$ cat src/rtl/rc4_pkg.sv
// Shared types and constants for the RC4 keystream XOR combining stage.
// Provides the FSM state encoding, the byte type, default parameter values and
// the width of the keystream drop counter.
package rc4_pkg;

    typedef enum logic [1:0] {
        StIdle,
        StDiscard,
        StRun,
        StDrain
    } state_e;

    typedef logic [7:0] byte_t;

    localparam int unsigned DefaultDropN     = 0;
    localparam int unsigned DefaultFifoDepth = 4;

    // DROP_N is limited to 0..1023, so ten bits cover every discard count.
    localparam int unsigned DropCntW = 10;

endpackage

$ cat src/rtl/rc4_xor_stream_if.sv
// Stream bundle for the RC4 XOR stage.
// ks_*: keystream input (valid/ready), pt_*: plaintext input (valid/ready/last),
// ct_*: ciphertext output (valid/ready/last).
// master: the surrounding system (drives keystream and plaintext, sinks ciphertext).
// slave:  the combining block itself.
interface rc4_xor_stream_if;
    import rc4_pkg::*;

    byte_t ks_data;
    logic  ks_valid;
    logic  ks_ready;

    byte_t pt_data;
    logic  pt_valid;
    logic  pt_last;
    logic  pt_ready;

    byte_t ct_data;
    logic  ct_valid;
    logic  ct_last;
    logic  ct_ready;

    modport master (
        output ks_data, ks_valid,
        input  ks_ready,
        output pt_data, pt_valid, pt_last,
        input  pt_ready,
        input  ct_data, ct_valid, ct_last,
        output ct_ready
    );

    modport slave (
        input  ks_data, ks_valid,
        output ks_ready,
        input  pt_data, pt_valid, pt_last,
        output pt_ready,
        output ct_data, ct_valid, ct_last,
        input  ct_ready
    );

endinterface

$ cat src/rtl/rc4_ks_fifo.sv
// Keystream prefetch FIFO.
// Ports: clk/rst (sync, active-high), push/pop requests, clear (empties the FIFO,
// wins over push/pop), din (write data), dout (head byte, combinational read),
// count (occupancy 0..DEPTH), full, empty. DEPTH must be a power of two >= 2.
module rc4_ks_fifo
    import rc4_pkg::*;
#(
    parameter int unsigned DEPTH = DefaultFifoDepth
) (
    input  logic                   clk,
    input  logic                   rst,
    input  logic                   push,
    input  logic                   pop,
    input  logic                   clear,
    input  byte_t                  din,
    output byte_t                  dout,
    output logic [$clog2(DEPTH):0] count,
    output logic                   full,
    output logic                   empty
);

    localparam int unsigned AddrW = $clog2(DEPTH);
    localparam int unsigned CntW  = AddrW + 1;
    localparam logic [CntW-1:0] FullCnt = CntW'(DEPTH);

    byte_t            mem_q [DEPTH];
    logic [AddrW-1:0] wr_ptr_q, wr_ptr_d;
    logic [AddrW-1:0] rd_ptr_q, rd_ptr_d;
    logic [CntW-1:0]  count_q, count_d;
    logic             do_push, do_pop;

    assign full  = (count_q == FullCnt);
    assign empty = (count_q == '0);
    assign count = count_q;
    assign dout  = mem_q[rd_ptr_q];

    always_comb begin
        do_push  = push && !full && !clear;
        do_pop   = pop && !empty && !clear;
        wr_ptr_d = wr_ptr_q;
        rd_ptr_d = rd_ptr_q;
        count_d  = count_q;
        if (clear) begin
            wr_ptr_d = '0;
            rd_ptr_d = '0;
            count_d  = '0;
        end else begin
            if (do_push) wr_ptr_d = wr_ptr_q + 1'b1;
            if (do_pop)  rd_ptr_d = rd_ptr_q + 1'b1;
            case ({do_push, do_pop})
                2'b10:   count_d = count_q + 1'b1;
                2'b01:   count_d = count_q - 1'b1;
                default: count_d = count_q;
            endcase
        end
    end

    always_ff @(posedge clk) begin
        if (rst) begin
            wr_ptr_q <= '0;
            rd_ptr_q <= '0;
            count_q  <= '0;
        end else begin
            wr_ptr_q <= wr_ptr_d;
            rd_ptr_q <= rd_ptr_d;
            count_q  <= count_d;
        end
    end

    // Storage needs no reset: occupancy is tracked by the pointers and count.
    always_ff @(posedge clk) begin
        if (do_push) mem_q[wr_ptr_q] <= din;
    end

endmodule

$ cat src/rtl/rc4_xor_stream.sv
// RC4 keystream XOR combining stage.
// Buffers keystream bytes in a prefetch FIFO, optionally discards the first DROP_N
// keystream bytes after each start, and XORs buffered keystream with plaintext to
// produce a registered ciphertext stream with end-of-message marking.
// Ports: clk/rst (sync, active-high), start (message start pulse, IDLE only),
// busy (not IDLE), strm (keystream/plaintext/ciphertext handshakes), byte_cnt
// (ciphertext bytes since start, wrapping), done (pulse on final ct handshake).
module rc4_xor_stream
    import rc4_pkg::*;
#(
    parameter int unsigned DROP_N     = DefaultDropN,
    parameter int unsigned FIFO_DEPTH = DefaultFifoDepth
) (
    input  logic                clk,
    input  logic                rst,
    input  logic                start,
    output logic                busy,
    rc4_xor_stream_if.slave     strm,
    output logic [15:0]         byte_cnt,
    output logic                done
);

    localparam int unsigned CntW = $clog2(FIFO_DEPTH) + 1;
    localparam logic [CntW-1:0] FullCnt = CntW'(FIFO_DEPTH);
    localparam logic [DropCntW-1:0] DropLast = DropCntW'(DROP_N - 1);

    state_e              state_q, state_d;
    logic [DropCntW-1:0] drop_cnt_q, drop_cnt_d;
    byte_t               ct_data_q, ct_data_d;
    logic                ct_valid_q, ct_valid_d;
    logic                ct_last_q, ct_last_d;
    logic [15:0]         byte_cnt_q, byte_cnt_d;

    logic                ks_rdy, pt_rdy, combine, done_c;
    logic                fifo_push, fifo_pop, fifo_clear;
    byte_t               fifo_head;
    logic [CntW-1:0]     fifo_count;
    logic                fifo_full, fifo_empty;

    rc4_ks_fifo #(
        .DEPTH (FIFO_DEPTH)
    ) u_ks_fifo (
        .clk   (clk),
        .rst   (rst),
        .push  (fifo_push),
        .pop   (fifo_pop),
        .clear (fifo_clear),
        .din   (strm.ks_data),
        .dout  (fifo_head),
        .count (fifo_count),
        .full  (fifo_full),
        .empty (fifo_empty)
    );

    always_comb begin
        state_d    = state_q;
        drop_cnt_d = drop_cnt_q;
        ct_data_d  = ct_data_q;
        ct_valid_d = ct_valid_q;
        ct_last_d  = ct_last_q;
        byte_cnt_d = byte_cnt_q;
        ks_rdy     = 1'b0;
        pt_rdy     = 1'b0;
        combine    = 1'b0;
        done_c     = 1'b0;
        fifo_push  = 1'b0;
        fifo_pop   = 1'b0;
        fifo_clear = 1'b0;

        unique case (state_q)
            StIdle: begin
                if (start) begin
                    fifo_clear = 1'b1;
                    byte_cnt_d = '0;
                    drop_cnt_d = '0;
                    state_d    = (DROP_N > 0) ? StDiscard : StRun;
                end
            end
            StDiscard: begin
                // Dropped keystream bypasses the FIFO entirely.
                ks_rdy = 1'b1;
                if (strm.ks_valid) begin
                    drop_cnt_d = drop_cnt_q + 1'b1;
                    if (drop_cnt_q == DropLast) state_d = StRun;
                end
            end
            StRun: begin
                // Registered occupancy only: a same-cycle pop never frees a slot early.
                ks_rdy    = (fifo_count < FullCnt);
                fifo_push = strm.ks_valid && ks_rdy;
                combine   = !fifo_empty && strm.pt_valid && (!ct_valid_q || strm.ct_ready);
                if (combine) begin
                    pt_rdy     = 1'b1;
                    fifo_pop   = 1'b1;
                    ct_data_d  = strm.pt_data ^ fifo_head;
                    ct_last_d  = strm.pt_last;
                    ct_valid_d = 1'b1;
                    byte_cnt_d = byte_cnt_q + 16'd1;
                    if (strm.pt_last) state_d = StDrain;
                end else if (strm.ct_ready) begin
                    ct_valid_d = 1'b0;
                end
            end
            StDrain: begin
                if (ct_valid_q && strm.ct_ready) begin
                    ct_valid_d = 1'b0;
                    done_c     = 1'b1;
                    // Leftover keystream belongs to the old key; upstream re-keys per message.
                    fifo_clear = 1'b1;
                    state_d    = StIdle;
                end
            end
            default: state_d = StIdle;
        endcase
    end

    always_ff @(posedge clk) begin
        if (rst) begin
            state_q    <= StIdle;
            drop_cnt_q <= '0;
            ct_data_q  <= '0;
            ct_valid_q <= 1'b0;
            ct_last_q  <= 1'b0;
            byte_cnt_q <= '0;
        end else begin
            state_q    <= state_d;
            drop_cnt_q <= drop_cnt_d;
            ct_data_q  <= ct_data_d;
            ct_valid_q <= ct_valid_d;
            ct_last_q  <= ct_last_d;
            byte_cnt_q <= byte_cnt_d;
        end
    end

    assign busy          = (state_q != StIdle);
    assign done          = done_c;
    assign byte_cnt      = byte_cnt_q;
    assign strm.ks_ready = ks_rdy;
    assign strm.pt_ready = pt_rdy;
    assign strm.ct_data  = ct_data_q;
    assign strm.ct_valid = ct_valid_q;
    assign strm.ct_last  = ct_last_q;

    ks_full_blocks_push: assert property (@(posedge clk) disable iff (rst) fifo_full |-> !ks_rdy);

endmodule

$ cat src/flat_wrapper.sv
// flat-port wrapper written by rule: the top's interface ports become plain ports
module rc4_xor_stream_flat import rc4_pkg::*;
#(
    parameter int unsigned DROP_N     = DefaultDropN,
    parameter int unsigned FIFO_DEPTH = DefaultFifoDepth
)
  (clk, rst, start, busy, byte_cnt, done, strm_ks_data, strm_ks_valid, strm_ks_ready, strm_pt_data, strm_pt_valid, strm_pt_last, strm_pt_ready, strm_ct_data, strm_ct_valid, strm_ct_last, strm_ct_ready);
  rc4_xor_stream_if strm_i ();
  input  logic clk;
  input  logic rst;
  input  logic start;
  output logic busy;
  output logic [15:0] byte_cnt;
  output logic done;
  input wire logic [$bits(strm_i.ks_data)-1:0] strm_ks_data;
  input wire logic [$bits(strm_i.ks_valid)-1:0] strm_ks_valid;
  output wire logic [$bits(strm_i.ks_ready)-1:0] strm_ks_ready;
  input wire logic [$bits(strm_i.pt_data)-1:0] strm_pt_data;
  input wire logic [$bits(strm_i.pt_valid)-1:0] strm_pt_valid;
  input wire logic [$bits(strm_i.pt_last)-1:0] strm_pt_last;
  output wire logic [$bits(strm_i.pt_ready)-1:0] strm_pt_ready;
  output wire logic [$bits(strm_i.ct_data)-1:0] strm_ct_data;
  output wire logic [$bits(strm_i.ct_valid)-1:0] strm_ct_valid;
  output wire logic [$bits(strm_i.ct_last)-1:0] strm_ct_last;
  input wire logic [$bits(strm_i.ct_ready)-1:0] strm_ct_ready;
  assign strm_i.ks_data = strm_ks_data;
  assign strm_i.ks_valid = strm_ks_valid;
  assign strm_ks_ready = strm_i.ks_ready;
  assign strm_i.pt_data = strm_pt_data;
  assign strm_i.pt_valid = strm_pt_valid;
  assign strm_i.pt_last = strm_pt_last;
  assign strm_pt_ready = strm_i.pt_ready;
  assign strm_ct_data = strm_i.ct_data;
  assign strm_ct_valid = strm_i.ct_valid;
  assign strm_ct_last = strm_i.ct_last;
  assign strm_i.ct_ready = strm_ct_ready;
  rc4_xor_stream #(.DROP_N(DROP_N), .FIFO_DEPTH(FIFO_DEPTH)) u_core (.clk(clk), .rst(rst), .start(start), .busy(busy), .strm(strm_i), .byte_cnt(byte_cnt), .done(done));
endmodule
$ cat config.mk
export PLATFORM = asap7
export DESIGN_NAME = rc4_xor_stream_flat
export DESIGN_NICKNAME = d
export VERILOG_FILES = /design/src/rtl/rc4_pkg.sv /design/src/rtl/rc4_xor_stream_if.sv /design/src/rtl/rc4_ks_fifo.sv /design/src/rtl/rc4_xor_stream.sv /design/src/flat_wrapper.sv
export SDC_FILE = /design/constraint.sdc
export NUM_CORES = 1
export LEC_CHECK = 0
export ABC_AREA = 0
export BUFFER_PORTS_ARGS = -buffer_cell BUFx3_ASAP7_75t_R
export CORE_ASPECT_RATIO = 0.5
export CORE_MARGIN = 2
export CORE_UTILIZATION = 50
export CORNER = TC
export DETAILED_ROUTE_END_ITERATION = 7
export MAX_ROUTING_LAYER = M5
export PLACE_DENSITY = 0.81
export SLEW_MARGIN = 20
export SYNTH_ARGS = -nofsm -noshare
export SYNTH_HDL_FRONTEND = slang
export SYNTH_SLANG_ARGS = --single-unit
$ cat constraint.sdc
# times in ps, capacitances in fF
create_clock -name clk -period 550 [get_ports clk]
set_input_delay 110 -clock clk [delete_from_list [all_inputs] [get_ports clk]]
set_output_delay 110 -clock clk [all_outputs]
set_load 0.5 [all_outputs]
==> run metrics, run 1 <==
ant diodes 0; non-filler cells, final 554; I/O Buffers 52; Slew @ Worst Pin 145.9 ps; Clk pwr share 29.9%; final hold slack 65.55 ps; Wirelength per Cell 1.821 um; M4 Use GR 2.152%; Slew headroom 54.39%; peak ir drop on the vdd network 1.724 mV; Mapped Area 56.64 um^2; sw frac 25.15%; Worst EP arrival 346 ps; vias per std cell 7.152; P&R area growth vs syn 11.87%; synth warn 1; critical path class reg -> out; postcts setup bufs 0; Worst Setup End Kind primary output; final net count 518; ys async rst share 0%; TNS Setup 0 ps; Max Transition Viols Final 0; grt M3 use 10.43%; # H-tree levels 3; antenna viol nets, final 0; setup violators final 0; Sink Count 79; GP Congestion 0.5549; sequential share of power 52.2%; Final Hold Viols 0; DRT Pass-1 Iters 4; largest family of logic cells by synthesized area simple AND/OR/NAND/NOR gates; complex-gate fraction of the synthesized area 21.67%; CP max stage delay 94 ps; register-to-register setup slack 161 ps; Leak Pwr 0.06099 uW; Clock Tree Root BUFx4; Synth Net Count 473; Synth cell types 31; die height 11.53 um; Detail Placement HPWL 754.6 um; Seq/Total Area, Yosys 40.67%; status finished clean; CTS tree done; XOR/XNOR Fraction of Synth Area 3.140%; Post-Route WL 1009 um; most numerous cell on the critical path BUFx3; Max Fclk 2195 MHz; Iter 0 DRT Violations 98; Final Cycle Share 82.84%; GRT Overall Usage 7.304%; Adder-Cell Fraction of Synth Area 0%; gr ovfl total 0; Residual DRC 0; cts repair resizes 0; later-pin clock latency in the skew report 63 ps; critical path launch point type flip-flop; WHS Path Cells 2; synthesized area per cell 0.1259 um^2; post-synthesis simple-gate area fraction 26.54%; largest net degree at the start of global routing 23; P_int 303.1 uW; Fin Clk Skew 4.312 ps; total core area 109.0 um^2; first-pass GRT wire length 1653 um; fraction of layout cells with a size suffix above 1 33.20%; synthesized flop and latch total 79; die footprint 219.6 um^2; Rows 27; Critical Path RT 440 ps; crit path max fanout 22; M2 global-route usage 12.76%; cts hold-fix bufs 0; clk buf depth 2; Comb pwr share 17.9%; Hold Crit Class reg -> reg; predominant post-synthesis flop cell DFFHQNx1; minimum clock period after layout 455.6 ps; Worst path slowest cell DFFHQNx1; clk slew on worst S/H paths 24 ps; max_cap viols 0; Initial Util 51.95%; critical path, cell by cell INVx1 > OR4x1 > BUFx3 > INVx2 > BUFx3; Net Sw Power 101.8 uW; Die Wd 19.05 um; top-level I/O count 53; Top Usage Layer GRT M2; pwr dens 6392 nW/um^2; Via Count 3962; Syn Inst Count 450; Reg2Reg Depth 5; fin util 58.11%; vias in the first global route 3539; Synth top area share 40.67%; RSZ-0062 raised after global routing false; area leader, netlist DFFHQNx1; CTS Buf Count 9; Area contributors post-synth DFFHQNx1 (41%), NAND2x1 (5.3%), OA21x2 (5.2%); placed insts 538
## cells in the mapped netlist, types with 5 or more instances
cell,number
DFFHQNx1,79
INVx1,62
NAND2x1,34
OA21x2,29
AO21x1,28
OR3x1,25
OA211x2,23
AND2x2,22
NOR2x1,21
AND3x1,19
OAI21x1,17
AND4x1,13
BUFx2,12
AO32x1,9
OR2x2,9
BUFx3,7
OR4x1,7
XNOR2x2,7
OR5x1,6
AOI21x1,5
## final timing paths
path                                     start                            to
setup / recovery             u_core.state_q[0]                 strm_pt_ready
hold reg to reg   u_core.u_ks_fifo.mem_q[2][2]  u_core.u_ks_fifo.mem_q[2][2]
setup reg to reg             u_core.state_q[1]  u_core.u_ks_fifo.mem_q[0][0]
hold / removal    u_core.u_ks_fifo.mem_q[2][2]  u_core.u_ks_fifo.mem_q[2][2]
## layout make-up
| type | count | area (um^2) |
|---|---|---|
| Clock buffer | 15 | 1.895 |
| Clock inverter | 1 | 0.07290 |
| Fill cell | 559 | 45.68 |
| Inverter | 63 | 2.770 |
| Multi-Input combinational cell | 287 | 29.09 |
| Sequential cell | 79 | 23.04 |
| Tap cell | 54 | 1.575 |
| Timing Repair Buffer | 55 | 4.928 |
## cell usage in the layout, fill, tap and decap left out, drive strengths merged
cell type   n
XNOR2       8
INV        64
AO221       1
BUF        70
DFFHQN     79
AOI21       5
OA211      23
AND4       13
OR2         9
AND3       19
NOR3        3
OR4         7
OR3        25
XOR2        3
AND5        1
OR5         6
AND2       22
OA21       29
NAND2      34
NAND3       2
AOI221      1
OAI21      17
NOR2       21
AO21       28
OA31        1
AO32        9
## registers in the layout, summed over array words and instances (netlist names), named ones only
| register | cells |
|---|---|
| u_core.byte_cnt | 16 |
| u_core.u_ks_fifo.rd_ptr_q | 2 |
| u_core.u_ks_fifo.count | 3 |
| u_core.strm.ct_last | 1 |
| u_core.u_ks_fifo.wr_ptr_q | 2 |
| u_core.drop_cnt_q | 10 |
| u_core.strm.ct_data | 8 |
| u_core.strm.ct_valid | 1 |
| u_core.u_ks_fifo.mem_q | 32 |
| u_core.state_q | 2 |
## cell families after synthesis
group | Yosys count
AOI/OAI and AO/OA | 114
xor gates and xnor gates | 11
buffers and inverters | 84
DFF | 79
and+or+nand+nor | 162
## metrics by stage
step	cell area [um^2]	setup WS (ps)	total power [uW]
6_report	63.36	94.39	405.0
2_1_floorplan	56.64	233.5	279.8
5_1_grt	63.36	77.11	416.2
3_5_place_dp	61.40	163.6	291.1
3_3_place_gp	61.10	165.6	290.3
4_1_cts	63.36	98.13	406.4
## metal layers
| metal | part of all wire (%) | wire length, um | vias to the layer above |
|---|---|---|---|
| M1 | - | - | 1627 |
| M7 | 0 | 0 | - |
| M3 | 44 | 444 | 194 |
| M6 | 0 | 0 | 0 |
| M2 | 42 | 422 | 2097 |
| M4 | 9.1 | 92 | 44 |
| M5 | 4.9 | 49 | 0 |
## power by group through the flow
stage | Combinational, uW | Clock [uW] | Sequential [uW]
after detailed placement | 72.4 | 0 | 219
after global routing | 76.8 | 127 | 212
final | 72.6 | 121 | 211
after floorplan | 63.9 | 0 | 216
after CTS | 72.7 | 122 | 211
after global placement | 71.7 | 0 | 219
## worst max-delay path: cells and delay by family, from the launching register on
kind | cells | cell delay (ps)
buffers and inverters | 4 | 137
DFF | 1 | 94
and+or+nand+nor | 1 | 42
No activity file was read; power rests on OpenSTA's default activity.
==> run 2: changes to the inputs <==
Clock period 550 ps to 445 ps, I/O delays scaled along.
==> run 2 against run 1 <==
Die area stayed put. Combinational power grew 25%. Worst setup slack got worse by 42 ps. Design area shrank 0.51%. Hold slack worse by 19 ps. Global-route usage grew 0.20 points. Critical path depth is 1 lower. Critical endpoint unchanged. Largest power group unchanged. Highest routed layer unchanged.
==> run metrics, run 2 (synthesis results as in run 1) <==
CTS Buf Count 9 (unchanged); Final Hold Viols 0 (unchanged); first-pass GRT wire length 1684 um (was 1653 um); max reg flops 32 (unchanged); Critical Path RT 356 ps (was 440 ps); Post-Route WL 1034 um (was 1009 um); crit path max fanout 14 (was 22); Iter 0 DRT Violations 101 (was 98); postcts setup bufs 0 (unchanged); die height 11.53 um (unchanged); Via Count 3936 (was 3962); status finished clean (unchanged); Reg with most FFs u_core.u_ks_fifo.mem_q (unchanged); M3 wire len 470 um (was 444 um); Cell Area, Placed 61.28 um^2 (was 61.40 um^2); Rows 27 (unchanged); Die Wd 19.05 um (unchanged); Detail Placement HPWL 754.5 um (was 754.6 um); vias in the first global route 3586 (was 3539); worst r2r dst u_core.u_ks_fifo.mem_q[1][0] (was u_core.u_ks_fifo.mem_q[0][0]); FF/Latch Area 23.04 um^2 (unchanged); Max Fclk 2550 MHz; fraction of layout cells with a size suffix above 1 33.20% (unchanged); Worst Setup End Kind primary output (unchanged); Final Cycle Share 88.12%; vias per std cell 7.105 (was 7.152); register-to-register setup slack 104 ps (was 161 ps); RR Startpoint u_core.state_q[0] (was u_core.state_q[1]); critical path class reg -> out (unchanged); max layer used M5 (unchanged); M4 routed WL 87 um (was 92 um); setup ws final 52.85 ps (was 94.39 ps); Leak Pwr 0.06014 uW (was 0.06099 uW); TNS Setup 0 ps (unchanged); P_int 362.4 uW (was 303.1 uW); commonest non-fill, non-tap cell in the layout DFFHQNx1 (unchanged); cts repair resizes 0 (unchanged); Initial Util 51.95% (unchanged); wire length on M2 437 um (was 422 um); GP Congestion 0.5976 (was 0.5549); Net Sw Power 127.5 uW (was 101.8 uW); Fin Clk Skew 4.154 ps (was 4.312 ps); GRT Overall Usage 7.501% (was 7.304%); setup violators final 0 (unchanged); later-pin clock latency in the skew report 63 ps (about the same); largest net degree at the start of global routing 33 (was 23); peak ir drop on the vdd network 2.174 mV (was 1.724 mV); clk buf depth 2 (unchanged); critical path launch point type flip-flop (unchanged); WHS Path Cells 2 (unchanged); Residual DRC 0 (unchanged); pwr dens 7771 nW/um^2 (was 6392 nW/um^2); total core area 109.0 um^2 (unchanged); fill cell count 579 (was 559); Clock Tree Root BUFx4 (unchanged); Max Transition Viols Final 0 (unchanged); RSZ-0062 raised after global routing false (unchanged); minimum clock period after layout 392.1 ps; Slew headroom 52.43% (was 54.39%); # H-tree levels 3 (unchanged); gr ovfl total 0 (unchanged); Slew @ Worst Pin 152.2 ps (was 145.9 ps); cts hold-fix bufs 0 (unchanged); P&R area growth vs syn 11.30% (was 11.87%); Reg2Reg Depth 5 (unchanged); I/O Buffers 52 (unchanged); Clk pwr share 28.2% (was 29.9%); Setup WS pre-CTS 107.8 ps (was 163.6 ps); top-level I/O count 53 (unchanged); fin util 57.82% (was 58.11%); ant diodes 0 (unchanged); die footprint 219.6 um^2 (unchanged); antenna viol nets, final 0 (unchanged); DRT Pass-1 Iters 4 (unchanged); Wirelength per Cell 1.866 um (was 1.821 um); Hold Crit Class in -> reg (was reg -> reg); Sink Count 79 (unchanged); final net count 518 (unchanged); Worst EP arrival 303 ps (was 346 ps); most frequent cells in the layout DFFHQNx1 (79), INVx1 (62), BUFx3 (55), NAND2x1 (34), OA21x2 (29) (was DFFHQNx1 (79), INVx1 (62), BUFx3 (53), NAND2x1 (34), OA21x2 (29)); Hold Path End u_core.u_ks_fifo.mem_q[0][0] (was u_core.u_ks_fifo.mem_q[2][2]); sequential share of power 53.3% (was 52.2%); post-route cell area 63.04 um^2 (was 63.36 um^2); hold path startpoint strm_ks_data[0] (was u_core.u_ks_fifo.mem_q[2][2]); clk slew on worst S/H paths 24 ps (about the same); sw frac 26.02% (was 25.15%); Multi-input gate area 29.09 um^2 (unchanged); max_cap viols 0 (unchanged); CTS tree done (unchanged); Comb pwr share 18.5% (was 17.9%)
run 2: critical path, cell delays in order (launching register included):
cell and delay (ps):
DFFHQNx1 93, INVx1 40, OR4x1 49, INVx2 30
BUFx3 26
run 2: worst max path at each step:
stage | startpoint | to | depth (start not counted)
2_1_floorplan | strm_ks_valid | u_core.u_ks_fifo.mem_q[1][6] | 7
3_3_place_gp | u_core.state_q[0] | u_core.u_ks_fifo.mem_q[1][5] | 5
3_5_place_dp | u_core.state_q[0] | u_core.u_ks_fifo.mem_q[1][1] | 5
4_1_cts | u_core.state_q[0] | strm_pt_ready | 4
5_1_grt | u_core.state_q[0] | strm_pt_ready | 4
6_report | u_core.state_q[0] | strm_pt_ready | 4
run 2: cell type report:
| cell class | count | area share, % |
|---|---|---|
| Multi-Input combinational cell | 287 | 46.14 |
| Sequential cell | 79 | 36.54 |
| Timing Repair Buffer | 55 | 7.632 |
| Inverter | 63 | 4.394 |
| Clock buffer | 15 | 2.636 |
| Tap cell | 54 | 2.498 |
| Clock inverter | 1 | 0.1619 |
run 2: power groups by stage:
stage | Sequential [uW] | Combinational (uW) | Clock (uW)
detailed placement | 270 | 90.2 | 0
CTS | 261 | 90.5 | 139
floorplan | 267 | 79.0 | 0
global placement | 270 | 89.0 | 0
global route | 263 | 95.0 | 145
finish | 261 | 90.4 | 138
run 2: routing by layer:
| layer | GRT usage, % | vias up |
|---|---|---|
| M6 | - | 0 |
| M5 | 2.117 | 0 |
| M7 | - | - |
| M1 | - | 1629 |
| M3 | 10.80 | 183 |
| M2 | 13.08 | 2083 |
| M4 | 2.152 | 41 |
run 2: stage by stage:
stage	std cells	power (uW)	hold WS, ps
2_1_floorplan	450	345.8	63.64
3_3_place_gp	538	359.4	64.82
3_5_place_dp	538	360.5	65.15
4_1_cts	554	491.2	44.94
5_1_grt	554	502.9	42.77
6_report	554	489.9	46.44
==> run 3: changes to the inputs <==
Settings changed: RECOVER_POWER from default to 25.
==> run 3 against run 2 <==
Critical path depth did not move. Critical path type unchanged. First-iteration DRC count rose by 11%. Clock power barely moved. Largest cell class unchanged. Register-to-register slack barely moved.
==> run metrics, run 3 (synthesis results as in run 1) <==
postcts setup bufs 0 (unchanged); Worst Setup End Kind primary output (unchanged); most frequent cells in the layout DFFHQNx1 (79), INVx1 (62), NAND2x1 (34), BUFx3 (32), OA21x2 (29) (was DFFHQNx1 (79), INVx1 (62), BUFx3 (55), NAND2x1 (34), OA21x2 (29)); Residual DRC 0 (unchanged); TNS Setup 0 ps (unchanged); die height 11.53 um (unchanged); Worst Setup SP u_core.state_q[0] (unchanged); critical path launch point type flip-flop (unchanged); status finished clean (unchanged); clk slew on worst S/H paths 24 ps (about the same); Hold Crit Class in -> reg (unchanged); hold path startpoint strm_ks_data[0] (unchanged); RR Startpoint u_core.state_q[0] (unchanged); later-pin clock latency in the skew report 63 ps (about the same); Max Transition Viols Final 0 (unchanged); crit path max fanout 14 (unchanged); max reg flops 32 (unchanged); Via Count 3962 (was 3936); peak ir drop on the vdd network 2.174 mV (about the same); Power Total 489.2 uW (was 489.9 uW); commonest non-fill, non-tap cell in the layout DFFHQNx1 (unchanged); clk buf depth 2 (unchanged); Worst EP arrival 303 ps (about the same); Slew headroom 52.07% (was 52.43%); Post-Route WL 1035 um (was 1034 um); Rows 27 (unchanged); Wirelength per Cell 1.868 um (was 1.866 um); RSZ-0062 raised after global routing false (unchanged); minimum clock period after layout 391.7 ps (was 392.1 ps); Final Hold Viols 0 (unchanged); pwr dens 7800 nW/um^2 (was 7771 nW/um^2); first-pass GRT wire length 1684 um (unchanged); max_cap viols 0 (unchanged); Max Fclk 2553 MHz (was 2550 MHz); I/O Buffers 52 (unchanged); antenna viol nets, final 0 (unchanged); CTS Buf Count 9 (unchanged); # H-tree levels 3 (unchanged); Critical Path RT 356 ps (about the same); Slew @ Worst Pin 153.4 ps (was 152.2 ps); Worst path slowest cell DFFHQNx1 (unchanged); die footprint 219.6 um^2 (unchanged); Clock Tree Root BUFx4 (unchanged); Iter 0 DRT Violations 112 (was 101); setup violators final 0 (unchanged); CTS tree done (unchanged); cts repair resizes 0 (unchanged); Initial Util 51.95% (unchanged); Fin Clk Skew 4.056 ps (was 4.154 ps); Final Cycle Share 88.01% (was 88.12%); Die Wd 19.05 um (unchanged); Sink Count 79 (unchanged); Detail Placement HPWL 754.5 um (unchanged); GP Congestion 0.5976 (unchanged); final hold slack 46.48 ps (was 46.44 ps); fraction of layout cells with a size suffix above 1 33.20% (unchanged); largest net degree at the start of global routing 33 (unchanged); final net count 518 (unchanged); Reg with most FFs u_core.u_ks_fifo.mem_q (unchanged); top-level I/O count 53 (unchanged); P&R area growth vs syn 10.71% (was 11.30%); Leak Pwr 0.05863 uW (was 0.06014 uW); total core area 109.0 um^2 (unchanged); GRT Overall Usage 7.501% (unchanged); vias in the first global route 3586 (unchanged); critical path, cell by cell INVx1 > OR4x1 > INVx2 > BUFx3 (unchanged); cts hold-fix bufs 0 (unchanged); vias per std cell 7.152 (was 7.105); ant diodes 0 (unchanged); CP max stage delay 93 ps (about the same); critical path class reg -> out (unchanged); fin util 57.51% (was 57.82%); gr ovfl total 0 (unchanged); DRT Pass-1 Iters 4 (unchanged)
-- run 3: cell type report --
cell class	count	area, um^2
multi-input cells	287	29.09
flip-flops and latches	79	23.04
repair buffers	55	4.476
clock inverters	1	0.1021
fillers	597	46.34
well taps	54	1.575
clock buffers	15	1.662
inverters	63	2.770
-- run 3: per-layer routing --
layer	global-route usage [%]	routed length [um]
M5	2.117	41
M7	-	0
M4	2.152	84
M2	13.08	439
M6	-	0
M3	10.80	469
-- run 3: power by group --
part | switching, uW | leakage, uW | internal [uW]
logic | 38.2 | 0.0390 | 51.9
registers | 18.2 | 0.0175 | 243
clock network | 70.6 | 0.00216 | 67.1
-- run 3: critical path: cells and delay by family, from the launching register on --
family / cells / cell delay (ps)
DFF: 1 / 93
and+or+nand+nor: 1 / 49
buffers and inverters: 3 / 96
-- run 3: final timing paths --
path	end	cells after the start	slack (ps)
setup / recovery	strm_pt_ready	4	53
setup reg to reg	u_core.u_ks_fifo.mem_q[1][0]	5	103
hold reg to reg	u_core.u_ks_fifo.mem_q[3][0]	2	65
hold / removal	u_core.u_ks_fifo.mem_q[0][0]	2	46
-- run 3: per-stage QoR --
stage                     std cells  setup slack, ps  cell area (um^2)
after floorplan                 450            156.5             56.64
final                           554            53.35             62.71
after detailed placement        538            107.8             61.28
after CTS                       554            51.80             63.04
after global placement          538            114.4             61.28
after global routing            554            38.87             62.71
